===== src/rtl/rs232_tx_arbiter.sv =====
// Packet-atomic round-robin arbiter feeding a single rs232_send transmitter.
// Optionally prefixes each packet with a source-port header byte {4'hA, port}.
module rs232_tx_arbiter #(
  parameter int unsigned PORTS      = 4,
  parameter int unsigned HEADER     = 1,
  parameter int unsigned IDLE_LIMIT = 1024
) (
  input  logic               clock,
  input  logic               reset_n,
  input  logic [8*PORTS-1:0] in_data,
  input  logic [PORTS-1:0]   in_valid,
  input  logic [PORTS-1:0]   in_last,
  output logic [PORTS-1:0]   in_ready,
  output logic [7:0]         out_data,
  output logic               out_valid,
  input  logic               out_ready,
  output logic [PORTS-1:0]   grant,
  output logic               busy,
  output logic               abort
);

  localparam int unsigned SW = ($clog2(IDLE_LIMIT + 1) > 0) ? $clog2(IDLE_LIMIT + 1) : 1;
  localparam logic [SW-1:0] StarveMax = SW'((IDLE_LIMIT == 0) ? 0 : IDLE_LIMIT - 1);

  typedef enum logic [1:0] {StIdle, StHeader, StData} state_e;

  state_e           state_q;
  logic [PORTS-1:0] grant_q;
  logic [3:0]       gidx_q;
  logic [3:0]       last_q;
  logic [7:0]       out_data_q;
  logic             out_valid_q;
  logic [SW-1:0]    starve_q;
  logic             abort_q;

  logic       slot_free;
  logic [7:0] sel_data;
  logic       sel_valid;
  logic       sel_last;
  logic       in_fire;
  logic [3:0] pick_idx;
  logic       pick_found;
  logic [3:0] hi_idx;
  logic       hi_found;
  logic [3:0] lo_idx;

  assign slot_free = !out_valid_q || out_ready;

  always_comb begin
    sel_data  = 8'h00;
    sel_valid = 1'b0;
    sel_last  = 1'b0;
    for (int i = 0; i < int'(PORTS); i++) begin
      if (grant_q[i]) begin
        sel_data  = in_data[8*i +: 8];
        sel_valid = in_valid[i];
        sel_last  = in_last[i];
      end
    end
  end

  // Lowest requester above last_q wins; otherwise wrap to the lowest requester.
  always_comb begin
    hi_found = 1'b0;
    hi_idx   = 4'd0;
    lo_idx   = 4'd0;
    for (int i = int'(PORTS) - 1; i >= 0; i--) begin
      if (in_valid[i] && (4'(i) > last_q)) begin
        hi_found = 1'b1;
        hi_idx   = 4'(i);
      end
      if (in_valid[i]) begin
        lo_idx = 4'(i);
      end
    end
    pick_found = |in_valid;
    pick_idx   = hi_found ? hi_idx : lo_idx;
  end

  assign in_ready  = ((state_q == StData) && slot_free) ? grant_q : '0;
  assign in_fire   = (state_q == StData) && slot_free && sel_valid;
  assign out_data  = out_data_q;
  assign out_valid = out_valid_q;
  assign grant     = grant_q;
  assign busy      = (state_q != StIdle);
  assign abort     = abort_q;

  always_ff @(posedge clock or negedge reset_n) begin
    if (!reset_n) begin
      state_q     <= StIdle;
      grant_q     <= '0;
      gidx_q      <= 4'd0;
      last_q      <= 4'(PORTS - 1);
      out_data_q  <= 8'h00;
      out_valid_q <= 1'b0;
      starve_q    <= '0;
      abort_q     <= 1'b0;
    end else begin
      abort_q <= 1'b0;
      if (out_valid_q && out_ready) begin
        out_valid_q <= 1'b0;
      end
      case (state_q)
        StIdle: begin
          if (pick_found) begin
            grant_q  <= PORTS'(1) << pick_idx;
            gidx_q   <= pick_idx;
            starve_q <= '0;
            state_q  <= (HEADER != 0) ? StHeader : StData;
          end
        end
        StHeader: begin
          if (slot_free) begin
            out_data_q  <= {4'hA, gidx_q};
            out_valid_q <= 1'b1;
            starve_q    <= '0;
            state_q     <= StData;
          end
        end
        StData: begin
          if (in_fire) begin
            out_data_q  <= sel_data;
            out_valid_q <= 1'b1;
          end
          if (in_fire && sel_last) begin
            grant_q <= '0;
            last_q  <= gidx_q;
            state_q <= StIdle;
          end else if (sel_valid) begin
            starve_q <= '0;
          end else if (IDLE_LIMIT != 0) begin
            // A stalled owner gives up the transmitter; any loaded byte still drains.
            if (starve_q == StarveMax) begin
              abort_q <= 1'b1;
              grant_q <= '0;
              last_q  <= gidx_q;
              state_q <= StIdle;
            end else begin
              starve_q <= starve_q + SW'(1);
            end
          end
        end
        default: state_q <= StIdle;
      endcase
    end
  end

endmodule


===== config.mk =====
export PLATFORM = ihp-sg13g2
export DESIGN_NAME = rs232_tx_arbiter
export DESIGN_NICKNAME = d
export VERILOG_FILES = /design/src/rtl/rs232_tx_arbiter.sv
export SDC_FILE = /design/constraint.sdc
export NUM_CORES = 1
export LEC_CHECK = 0
export BUFFER_PORTS_ARGS = -buffer_cell sg13g2_buf_2
export CORE_AREA = 22 22 106 109
export DETAILED_ROUTE_END_ITERATION = 10
export DIE_AREA = 0 0 128 131
export PLACE_DENSITY = 0.8
export SYNTH_ARGS = -nofsm -noshare
export SYNTH_HDL_FRONTEND = slang
export SYNTH_SLANG_ARGS = --single-unit

===== constraint.sdc =====
create_clock -name clock -period 1.6 [get_ports clock]
set_input_delay 0.24 -clock clock [delete_from_list [all_inputs] [get_ports clock]]
set_output_delay 0.24 -clock clock [all_outputs]
set_load 0.01 [all_outputs]

; After elaboration in Yosys (flattened, before gate mapping)
; Cells that the tools add are included.
[totals]
reg_bits = 35
in_bits = 43
output_inout_bits = 19
wordCells = 101
[classes]
addsub = 1
order_cmp = 3
eq_ne = 11
shifts = 1
mux = 55
n_reduce_logical = 22
[op_table]
columns = operator, n
row1 = 2-to-1 mux 4 bit, 14
row2 = 2-to-1 mux 11 bit, 5
row3 = 2-to-1 mux 8 bit, 6
row4 = case mux 11 bit (3 select lines), 1
row5 = 2-to-1 mux 1 bit, 18
row6 = case mux 8 bit (2 select lines), 1
row7 = 2-to-1 mux 2 bit, 7
row8 = adder 11 x 1 -> 11 bit (second input constant), 1
row9 = == test 11 x 10 -> 1 bit (second input constant), 1
row10 = > comparator 2 x 4 -> 1 bit (first input constant), 2
row11 = != test 2 bit (second input constant), 4
row12 = case mux 4 bit (2 select lines), 1
row13 = AND reduction 4 bit, 2
row14 = nonzero test 2 bit, 4
row15 = logical AND 1 bit, 7
row16 = case mux 2 bit (3 select lines), 1
row17 = AND reduction 3 bit, 2
row18 = AND reduction 5 bit, 1
row19 = > comparator 1 x 4 -> 1 bit (first input constant), 1
row20 = OR reduction 4 bit, 1
row21 = << shifter 1 x 4 -> 4 bit (first input constant), 1
row22 = != test 3 x 1 -> 1 bit (second input constant), 1
row23 = != test 3 x 2 -> 1 bit (second input constant), 1
row24 = != test 3 bit (second input constant), 1
row25 = 9 further kinds, 9

; Depth between registers and ports, before layout
; Gate-level depths: netlist of the first run.
[depth]
ltp_word = 9
ltp_mapped = 7
ltp_nobuf = 5

; Least setup slack after synthesis of the first run
; Ideal clock, no wire load.
[synth_path]
path_type = register -> register
from = register grant_q[0] (netlist: grant[0])
to = register last_q[1]
setup_time_ps = 119
t_arrival_ps = 1056
required_time_ps = 1481
path_slack_ps = 425
path_stages_with_launch = 7
n_path_buf = 1
period_less_slack_ps = 1175
cell_sequence = dfrbpq_1 -> buf_8 -> nor2b_2 -> a221oi_1 -> o21ai_1 -> a22oi_1 -> mux2_1
[synth_between]
elab_chain_len = 8
elab_cells_between_ends = 14
[synth_lines]
columns = element, line_no
row1 = from (decl), 28  ; logic [PORTS-1:0] grant_q;
row2 = from (signal assigned), 106  ; grant_q <= PORTS'(1) << pick_idx;
row3 = 2-to-1 mux 1 bit (4 in series), 54  ; if (grant_q[i]) begin
row4 = logical AND 1 bit, 81  ; assign in_fire = (state_q == StData) && slot_free && sel_valid;
row5 = logical AND 1 bit, 125  ; if (in_fire && sel_last) begin
row6 = != test 2 x 1 -> 1 bit (no source line) or nonzero test 2 bit (tied branches), --
row7 = AND reduction 3 bit (no source line), --
row8 = to (signal assigned), 93  ; last_q <= 4'(PORTS - 1);
row9 = to (signal assigned), 127  ; last_q <= gidx_q;
row10 = to (signal assigned), 136  ; last_q <= gidx_q;
row11 = to (decl), 30  ; logic [3:0] last_q;
; Parallel ways exist; a longest one is shown, timed or not.
; A chain may end at the register's enable or synchronous reset.

; Worst setup path in the final report of the first run
[layout_path]
from = register grant_q[1] (netlist: grant[1])
to = output port in_ready[1]
[layout_between]
elab_chain_len = 1
[layout_lines]
columns = element, line_no
row1 = 2-to-1 mux 4 bit, 80  ; assign in_ready = ((state_q == StData) && slot_free) ? grant_q : '0;
row2 = to (decl), 13  ; output logic [PORTS-1:0] in_ready,
; Every way passes these cells.

==> impl_metrics.env, run 1 <==
export IMPL_cap_violations=0
export IMPL_worstPathBufferInverterCount=4
export IMPL_io_pins=62
export IMPL_layout_nets=373
export IMPL_area_growth_pct=19.23
export IMPL_drv_fanout=0
export IMPL_fin_crit_ps=1385
export IMPL_synth_area_leader_cell="dfrbpq_1"
export IMPL_critPathArrivalTime_ps=1150
export IMPL_cts_tree="done"
export IMPL_first_pass_iters=4
export IMPL_crit_path_frequent_cell="buf_1"
export IMPL_cts_root_buffer="buf_4"
export IMPL_initial_core_util_pct=52.30
export IMPL_htreeDepth=3
export IMPL_crit_chain="buf_1 > buf_1 > buf_1 > and2_1 > buf_2"
export IMPL_dp_hpwl_um=6291
export IMPL_cts_hold_buf=0
export IMPL_p_per_area_mw_per_mm2=725.4
export IMPL_cp_start_kind="flop"
export IMPL_max_freq_ghz=0.7220
export IMPL_syn_avg_cell_area_um2=14.65
export IMPL_cp_top_family="buffers and inverters"
export IMPL_netlist_area_leader_share_pct=41.81
export IMPL_crit_start="grant[1]$_DFFE_PN0P_"
export IMPL_timing_rr_end="starve_q[7]$_DFFE_PN0P_"
export IMPL_die_h_um=131
export IMPL_clock_latency_ps=230
export IMPL_cts_buffer_depth=2
export IMPL_grt_pass1_vias=1923
export IMPL_wl_metal4_um=126
export IMPL_diodes=0
export IMPL_syn_cell_area_mm2=0.003632
export IMPL_antenna_found_initial=0
export IMPL_viasPerCell=5.851
export IMPL_synthCells=248
export IMPL_cp_required_ps=1360
export IMPL_worstReg2RegStart="starve_q[0]$_DFFE_PN0P_"
export IMPL_post_cts_setup_buffer_count=0
export IMPL_yosysUniqueCellTypes=29
export IMPL_tightest_slew_ps=258.6
export IMPL_cp_slowest_cell="dfrbpq_1"
export IMPL_n_fill_cell=397
export IMPL_gp_congestion=0.5611
export IMPL_fin_cells=329
export IMPL_rr_worst_depth=6
export IMPL_cp_depth=5
export IMPL_wl_metal2_um=4047
export IMPL_slew_headroom_pct=89.69
export IMPL_final_antenna_net_count=0
export IMPL_fin_area_mm2=0.004331
export IMPL_drt_total_wl_um=7797
export IMPL_cts_buffers=9
export IMPL_vdd_ir_drop_max_uv=6142
export IMPL_max_stage_delay_ps=250
export IMPL_slew_viol_final=0
export IMPL_hold_violations=0
export IMPL_tapCellCount=0
export IMPL_whs_ps=256.4
export IMPL_grt_overflow=0
export IMPL_die_area_mm2=0.01677
export IMPL_grt_pass1_wl_um=11970
export IMPL_place_inst=319
export IMPL_wl_metal3_um=3623
export IMPL_setup_tns_ps=0
export IMPL_final_common_cell="buf_2"
export IMPL_clk_pin_slew_worst_paths_ps=40
export IMPL_drive_gt1_share_pct=23.40
export IMPL_num_rows=22
export IMPL_critPathMaxFanout=7
export IMPL_worstSetupEndpoint="in_ready[1]"
export IMPL_hp_class="primary input to async pin"
export IMPL_num_vias=1925
export IMPL_power_leakage_uw=0.1813
export IMPL_syn_nets=291
export IMPL_post_route_util_pct=62.36
export IMPL_grtUsageTotal_pct=6.462
export IMPL_multi_input_area_mm2=0.001833
export IMPL_ff_latch_area_mm2=0.001519
export IMPL_grt_max_degree=9
export IMPL_yosysWarnings=1
export IMPL_mostFrequentLayoutCells="buf_2, dfrbpq_1, o21ai_1"
export IMPL_synthTopCellsByArea="dfrbpq_1, o21ai_1, a21oi_1"
export IMPL_setup_viol=0
export IMPL_status="finished, final reports clean"
export IMPL_worst_setup_path_type="flop to output pin"
export IMPL_rsz0062_at_grt="no"
export IMPL_die_w_um=128
export IMPL_worst_setup_path_end_kind="output pin"
export IMPL_skew_ps=6.603
export IMPL_synth_seq_cells=31
export IMPL_final_period_utilization_pct=86.57
export IMPL_core_area_mm2=0.006946
export IMPL_cts_resized=0
export IMPL_yosysSeqAreaShare_pct=41.81
export IMPL_cts_sinks=31
export IMPL_placed_cell_area_mm2=0.004195
export IMPL_drc=0
export IMPL_routedWlPerCell_um=23.70
export IMPL_io_buffer_count=61
export IMPL_drt_iter0_markers=77
export IMPL_r2r_slack_ps=210
## how the worst min path moves through the flow
stage,start,to,slack [ps],cells past startpoint
global route,out_ready,out_valid$_DFF_PN0_,240,3
detailed placement,starve_q[10]$_DFFE_PN0P_,starve_q[10]$_DFFE_PN0P_,280,2
CTS,reset_n,gidx_q[0]$_DFFE_PN0P_,260,1
finish,reset_n,gidx_q[0]$_DFFE_PN0P_,260,1
global placement,starve_q[10]$_DFFE_PN0P_,starve_q[10]$_DFFE_PN0P_,270,2
floorplan,starve_q[10]$_DFFE_PN0P_,starve_q[10]$_DFFE_PN0P_,260,2
## Yosys cell counts (all sizes together)
cell type  number
nand3b          3
nor4            1
nor2            6
inv            21
nand4           1
a21o            3
a21oi          23
nor2b          16
a22oi          12
and2           10
nand3           6
or2             3
a221oi         13
o21ai          27
and4            2
dfrbpq         31
and3            3
mux2            7
nand2b         19
nand2          20
buf            14
nor3            7
## where the power goes
| part | total [uW] | switching [uW] | internal, uW |
|---|---|---|---|
| sequential | 1490 | 127 | 1360 |
| combinational | 1260 | 694 | 563 |
| clock | 397 | 190 | 207 |
## flip-flops by register name, summed over array words and instances, names as in the netlist
signal     count
starve_q      11
out_data       8
grant          4
gidx_q         2
last_q         2
state_q        2
abort          1
out_valid      1
## cell families (layout without fill, tap and decap cells)
logic type	after synthesis	after routing	synth area share [%]
buffers and inverters	35	116	7.743
muxes	7	7	3.497
DFF	31	31	41.81
and+or+nand+nor	97	97	24.33
AOI/OAI and AO/OA	78	78	22.62
## routing by layer
metal	vias to the layer above	share of wire, %	track usage [%]
Metal3	33	46	10.50
Metal5	-	0	0
Metal2	834	52	15.91
Metal4	0	1.6	0
Metal1	1058	-	-
## cell type report
class / instances / share of cell area (%)
clock inverter: 1 / 0.1257
sequential: 31 / 35.06
timing repair buffer: 85 / 16.84
multi-input combinational: 182 / 42.31
inverter: 21 / 2.639
clock buffer: 9 / 3.016
## per-stage QoR
stage                     power [uW]  worst slack [ps]
after floorplan                 2365             424.9
after global placement          2728             291.2
after detailed placement        2752             230.4
after CTS                       3155             218.8
after global routing            3343             94.42
final                           3142             214.9
No activity file was read; power rests on OpenSTA's default activity.
==> inputs of run 2 (changes only) <==
Settings changed: CORE_AREA 22 22 106 109 to 22 22 105 108, DIE_AREA 0 0 128 131 to 0 0 127 130, PLACE_DENSITY 0.8 to 0.81.
Clock period 1.6 ns to 1.65 ns, I/O delays scaled along.
==> impl_metrics.env, run 2 (same netlist as run 1, synthesis figures left out) <==
export IMPL_grt_overflow=0
export IMPL_die_h_um=130
export IMPL_first_pass_iters=6
export IMPL_timing_rr_end="starve_q[5]$_DFFE_PN0P_"
export IMPL_layout_nets=370
export IMPL_status="finished, final reports clean"
export IMPL_setup_tns_ps=0
export IMPL_drt_total_wl_um=8059
export IMPL_dp_hpwl_um=6431
export IMPL_r2r_slack_ps=240
export IMPL_critPathArrivalTime_ps=1490
export IMPL_cts_tree="done"
export IMPL_rr_worst_depth=6
export IMPL_fin_cells=326
export IMPL_p_per_area_mw_per_mm2=706.5
export IMPL_worstReg2RegStart="starve_q[0]$_DFFE_PN0P_"
export IMPL_num_vias=1991
export IMPL_fin_crit_ps=1408
export IMPL_die_w_um=127
export IMPL_io_buffer_count=61
export IMPL_grtUsageTotal_pct=6.667
export IMPL_grt_max_degree=9
export IMPL_vdd_ir_drop_max_uv=6462
export IMPL_clk_pin_slew_worst_paths_ps=50
export IMPL_tightest_slew_ps=272.1
export IMPL_drc=0
export IMPL_post_route_util_pct=62.76
export IMPL_grt_pass1_vias=1963
export IMPL_slew_viol_final=0
export IMPL_placed_cell_area_mm2=0.004173
export IMPL_routedWlPerCell_um=24.72
export IMPL_cts_hold_buf=0
export IMPL_crit_chain="and4_1 > nand3_1 > nor2b_2 > buf_1 > o21ai_1 > a22oi_1"
export IMPL_initial_core_util_pct=52.91
export IMPL_grt_pass1_wl_um=12330
export IMPL_top_register="starve_q"
export IMPL_fin_area_mm2=0.004309
export IMPL_cap_violations=0
export IMPL_clock_latency_ps=230
export IMPL_io_pins=62
export IMPL_place_inst=316
export IMPL_slew_headroom_pct=89.15
export IMPL_max_freq_ghz=0.7105
export IMPL_multi_input_area_mm2=0.001833
export IMPL_hold_violations=0
export IMPL_drive_gt1_share_pct=23.62
export IMPL_antenna_found_initial=0
export IMPL_mostFrequentLayoutCells="buf_2, dfrbpq_1, o21ai_1"
export IMPL_cts_resized=0
export IMPL_tapCellCount=0
export IMPL_rsz0062_at_grt="no"
export IMPL_ff_latch_area_mm2=0.001519
export IMPL_gp_congestion=0.5579
export IMPL_cts_buffers=9
export IMPL_post_cts_setup_buffer_count=0
export IMPL_drt_iter0_markers=109
export IMPL_cts_buffer_depth=2
export IMPL_cp_required_ps=1740
export IMPL_max_stage_delay_ps=240
export IMPL_setup_viol=0
export IMPL_hp_class="primary input to async pin"
export IMPL_power_leakage_uw=0.1790
export IMPL_htreeDepth=3
export IMPL_area_growth_pct=18.63
export IMPL_final_period_utilization_pct=85.31
export IMPL_cp_start_kind="flop"
export IMPL_skew_ps=11.93
export IMPL_die_area_mm2=0.01651
export IMPL_final_common_cell="buf_2"
export IMPL_diodes=0
export IMPL_n_fill_cell=388
export IMPL_cts_root_buffer="buf_4"
export IMPL_viasPerCell=6.107
export IMPL_num_rows=22
export IMPL_cts_sinks=31
export IMPL_core_area_mm2=0.006866
export IMPL_worst_setup_path_type="flop to flop"
export IMPL_critPathMaxFanout=8
export IMPL_cp_slowest_cell="and4_1"
export IMPL_drv_fanout=0
export IMPL_final_antenna_net_count=0
export IMPL_worst_setup_path_end_kind="flop"
export IMPL_largest_reg_flops=11
run 2: changes by cell type in the layout (fill, tap and decap cells not counted):
| cell | change |
|---|---|
| buf_1 | -3 |
run 2: metal layers:
layer   vias up  track usage [%]  routed length [um]  part of all wire (%)
Metal1     1049                -                   -                     -
Metal2      907            17.42                4342                    54
Metal3       35            10.05                3530                    44
Metal4        0                0                 187                   2.3
Metal5        -                0                   0                     0
run 2: how the worst max path moves through the flow:
stage,startpoint,end
final,starve_q[0]$_DFFE_PN0P_,starve_q[5]$_DFFE_PN0P_
after global routing,state_q[0]$_DFFE_PN0P_,grant[0]$_DFFE_PN0P_
after CTS,starve_q[0]$_DFFE_PN0P_,starve_q[5]$_DFFE_PN0P_
after detailed placement,starve_q[0]$_DFFE_PN0P_,starve_q[5]$_DFFE_PN0P_
after global placement,starve_q[0]$_DFFE_PN0P_,starve_q[2]$_DFFE_PN0P_
after floorplan,grant[0]$_DFFE_PN0P_,last_q[1]$_DFFE_PN1P_
run 2: layout make-up:
type | count | share of cell area [%]
inverters | 21 | 2.653
clock inverters | 1 | 0.1263
multi-input cells | 182 | 42.53
flip-flops and latches | 31 | 35.24
repair buffers | 82 | 16.42
clock buffers | 9 | 3.032
run 2: worst max-delay path: cells and delay by family (launching register included):
kind                   cells  cell delay (ps)
and+or+nand+nor            3              670
buffers and inverters      1              220
DFF                        1              210
AOI/OAI and AO/OA          2              190
run 2: power breakdown:
part	switching [uW]	internal (uW)	total, uW
Sequential	137	1320	1450
Combinational	668	540	1210
Clock	181	201	382
Total	985	2060	3040
run 2: per-stage QoR:
stage / total power [uW] / hold WS (ps) / worst slack [ps]
3_3_place_gp: 2641 / 270.7 / 272.2
5_1_grt: 3229 / 264.5 / 142.2
4_1_cts: 3052 / 267.1 / 253.3
6_report: 3045 / 265.3 / 242.5
3_5_place_dp: 2667 / 282.5 / 268.2
2_1_floorplan: 2293 / 255.5 / 474.9
==> inputs of run 3 (changes only) <==
Settings changed: PLACE_DENSITY 0.81 to 0.9, SLEW_MARGIN from default to 25.
==> impl_metrics.env, run 3 (same netlist as run 1, synthesis figures left out) <==
export IMPL_total_power_uw=3064
export IMPL_clock_latency_ps=220
export IMPL_final_common_cell="buf_2"
export IMPL_cts_buffers=9
export IMPL_antenna_found_initial=0
export IMPL_grt_pass1_vias=2013
export IMPL_switching_power_uw=1000
export IMPL_critPathArrivalTime_ps=1510
export IMPL_io_buffer_count=61
export IMPL_cp_slowest_cell="and4_1"
export IMPL_layout_nets=372
export IMPL_num_vias=2040
export IMPL_worstPathBufferInverterCount=1
export IMPL_worst_setup_path_end_kind="flop"
export IMPL_cts_buffer_depth=2
export IMPL_skew_ps=5.235
export IMPL_cap_violations=0
export IMPL_post_cts_setup_buffer_count=0
export IMPL_area_growth_pct=19.03
export IMPL_cp_start_kind="flop"
export IMPL_final_antenna_net_count=0
export IMPL_hp_class="primary input to async pin"
export IMPL_max_stage_delay_ps=230
export IMPL_hold_violations=0
export IMPL_tightest_slew_ps=288.8
export IMPL_setup_viol=0
export IMPL_htreeDepth=3
export IMPL_gp_congestion=0.5113
export IMPL_grt_max_degree=9
export IMPL_clk_pin_slew_worst_paths_ps=40
export IMPL_cp_required_ps=1740
export IMPL_crit_chain="and4_1 > nand3_1 > nor2b_2 > buf_1 > o21ai_1 > a22oi_1"
export IMPL_diodes=0
export IMPL_die_area_mm2=0.01651
export IMPL_cts_tree="done"
export IMPL_place_inst=318
export IMPL_final_period_utilization_pct=85.78
export IMPL_drc=0
export IMPL_drt_iter0_markers=141
export IMPL_first_pass_iters=4
export IMPL_drt_total_wl_um=8204
export IMPL_max_freq_ghz=0.7065
export IMPL_setup_tns_ps=0
export IMPL_viasPerCell=6.220
export IMPL_cp_top_family="simple AND/OR/NAND/NOR gates"
export IMPL_cts_hold_buf=0
export IMPL_p_comb_share_pct=40.3
export IMPL_multi_input_area_mm2=0.001833
export IMPL_drive_gt1_share_pct=23.48
export IMPL_p_clk_share_pct=12.3
export IMPL_die_h_um=130
export IMPL_status="finished, final reports clean"
export IMPL_cts_sinks=31
export IMPL_power_leakage_uw=0.1772
export IMPL_die_w_um=127
export IMPL_drv_fanout=0
export IMPL_critPathMaxFanout=8
export IMPL_rsz0062_at_grt="no"
export IMPL_top_register="starve_q"
export IMPL_fin_crit_ps=1415
export IMPL_cts_root_buffer="buf_4"
export IMPL_dp_hpwl_um=6645
export IMPL_seq_power_share_pct=47.4
export IMPL_slew_headroom_pct=88.48
export IMPL_largest_reg_flops=11
export IMPL_io_pins=62
export IMPL_slew_viol_final=0
export IMPL_core_area_mm2=0.006866
export IMPL_post_route_util_pct=62.98
export IMPL_p_int_uw=2064
export IMPL_cts_resized=0
export IMPL_grtUsageTotal_pct=7.028
export IMPL_p_per_area_mw_per_mm2=708.6
export IMPL_initial_core_util_pct=52.91
export IMPL_tapCellCount=0
export IMPL_whs_ps=246.6
export IMPL_ff_latch_area_mm2=0.001519
export IMPL_vdd_ir_drop_max_uv=4996
export IMPL_mostFrequentLayoutCells="buf_2, dfrbpq_1, o21ai_1"
export IMPL_worst_setup_path_type="flop to flop"
export IMPL_grt_overflow=0
export IMPL_grt_pass1_wl_um=12970
export IMPL_fin_cells=328
export IMPL_n_fill_cell=388
export IMPL_routedWlPerCell_um=25.01
export IMPL_num_rows=22
export IMPL_switching_share_pct=32.64
==> run 3: cell count changes in the layout (fill, tap and decap cells not counted), sizes merged <==
cell  previous run  this run
buf             91        93
==> run 3: power by group through the flow <==
stage | combinational, uW | sequential [uW] | clock, uW
global route | 1370 | 1470 | 416
global placement | 1180 | 1450 | 0
finish | 1240 | 1450 | 377
detailed placement | 1220 | 1460 | 0
floorplan | 854 | 1440 | 0
CTS | 1230 | 1450 | 385
==> run 3: worst reg2reg max path, stage delays in order, from the launching register on <==
cell and delay (ps):
dfrbpq_1 220, and4_1 230, nand3_1 230, nor2b_2 190
buf_1 230, o21ai_1 100, a22oi_1 90
==> run 3: per-stage QoR <==
stage	setup slack (ps)	area, um^2
2_1_floorplan	474.9	3632
3_3_place_gp	310.4	4188
3_5_place_dp	246.6	4188
4_1_cts	242.9	4324
5_1_grt	120.8	4324
6_report	234.7	4324
==> run 3: worst paths after layout <==
check                                               from                        to  slack, ps  depth (start not counted)
max in group asynchronous                        reset_n           abort$_DFF_PN0_       1000                          3
worst max register to register   starve_q[0]$_DFFE_PN0P_   starve_q[5]$_DFFE_PN0P_        230                          6
min in group clock                             out_ready       out_valid$_DFF_PN0_        260                          3
worst min-delay path                             reset_n      grant[3]$_DFFE_PN0P_        250                          1
worst min register to register  starve_q[10]$_DFFE_PN0P_  starve_q[10]$_DFFE_PN0P_        280                          2
worst max-delay path             starve_q[0]$_DFFE_PN0P_   starve_q[5]$_DFFE_PN0P_        230                          6
==> run 3: per-layer routing <==
| metal | GRT usage [%] | vias to the layer above | wire length, um |
|---|---|---|---|
| Metal5 | 0 | - | 0 |
| Metal4 | 0 | 0 | 258 |
| Metal3 | 9.635 | 50 | 3255 |
| Metal2 | 19.58 | 932 | 4690 |
| Metal1 | - | 1058 | - |
==> run 3: area by class of cell <==
class	instances	area share, %
inverters	21	2.644
flip-flops and latches	31	35.12
clock inverters	1	0.1259
clock buffers	9	3.021
repair buffers	84	16.70
multi-input cells	182	42.38
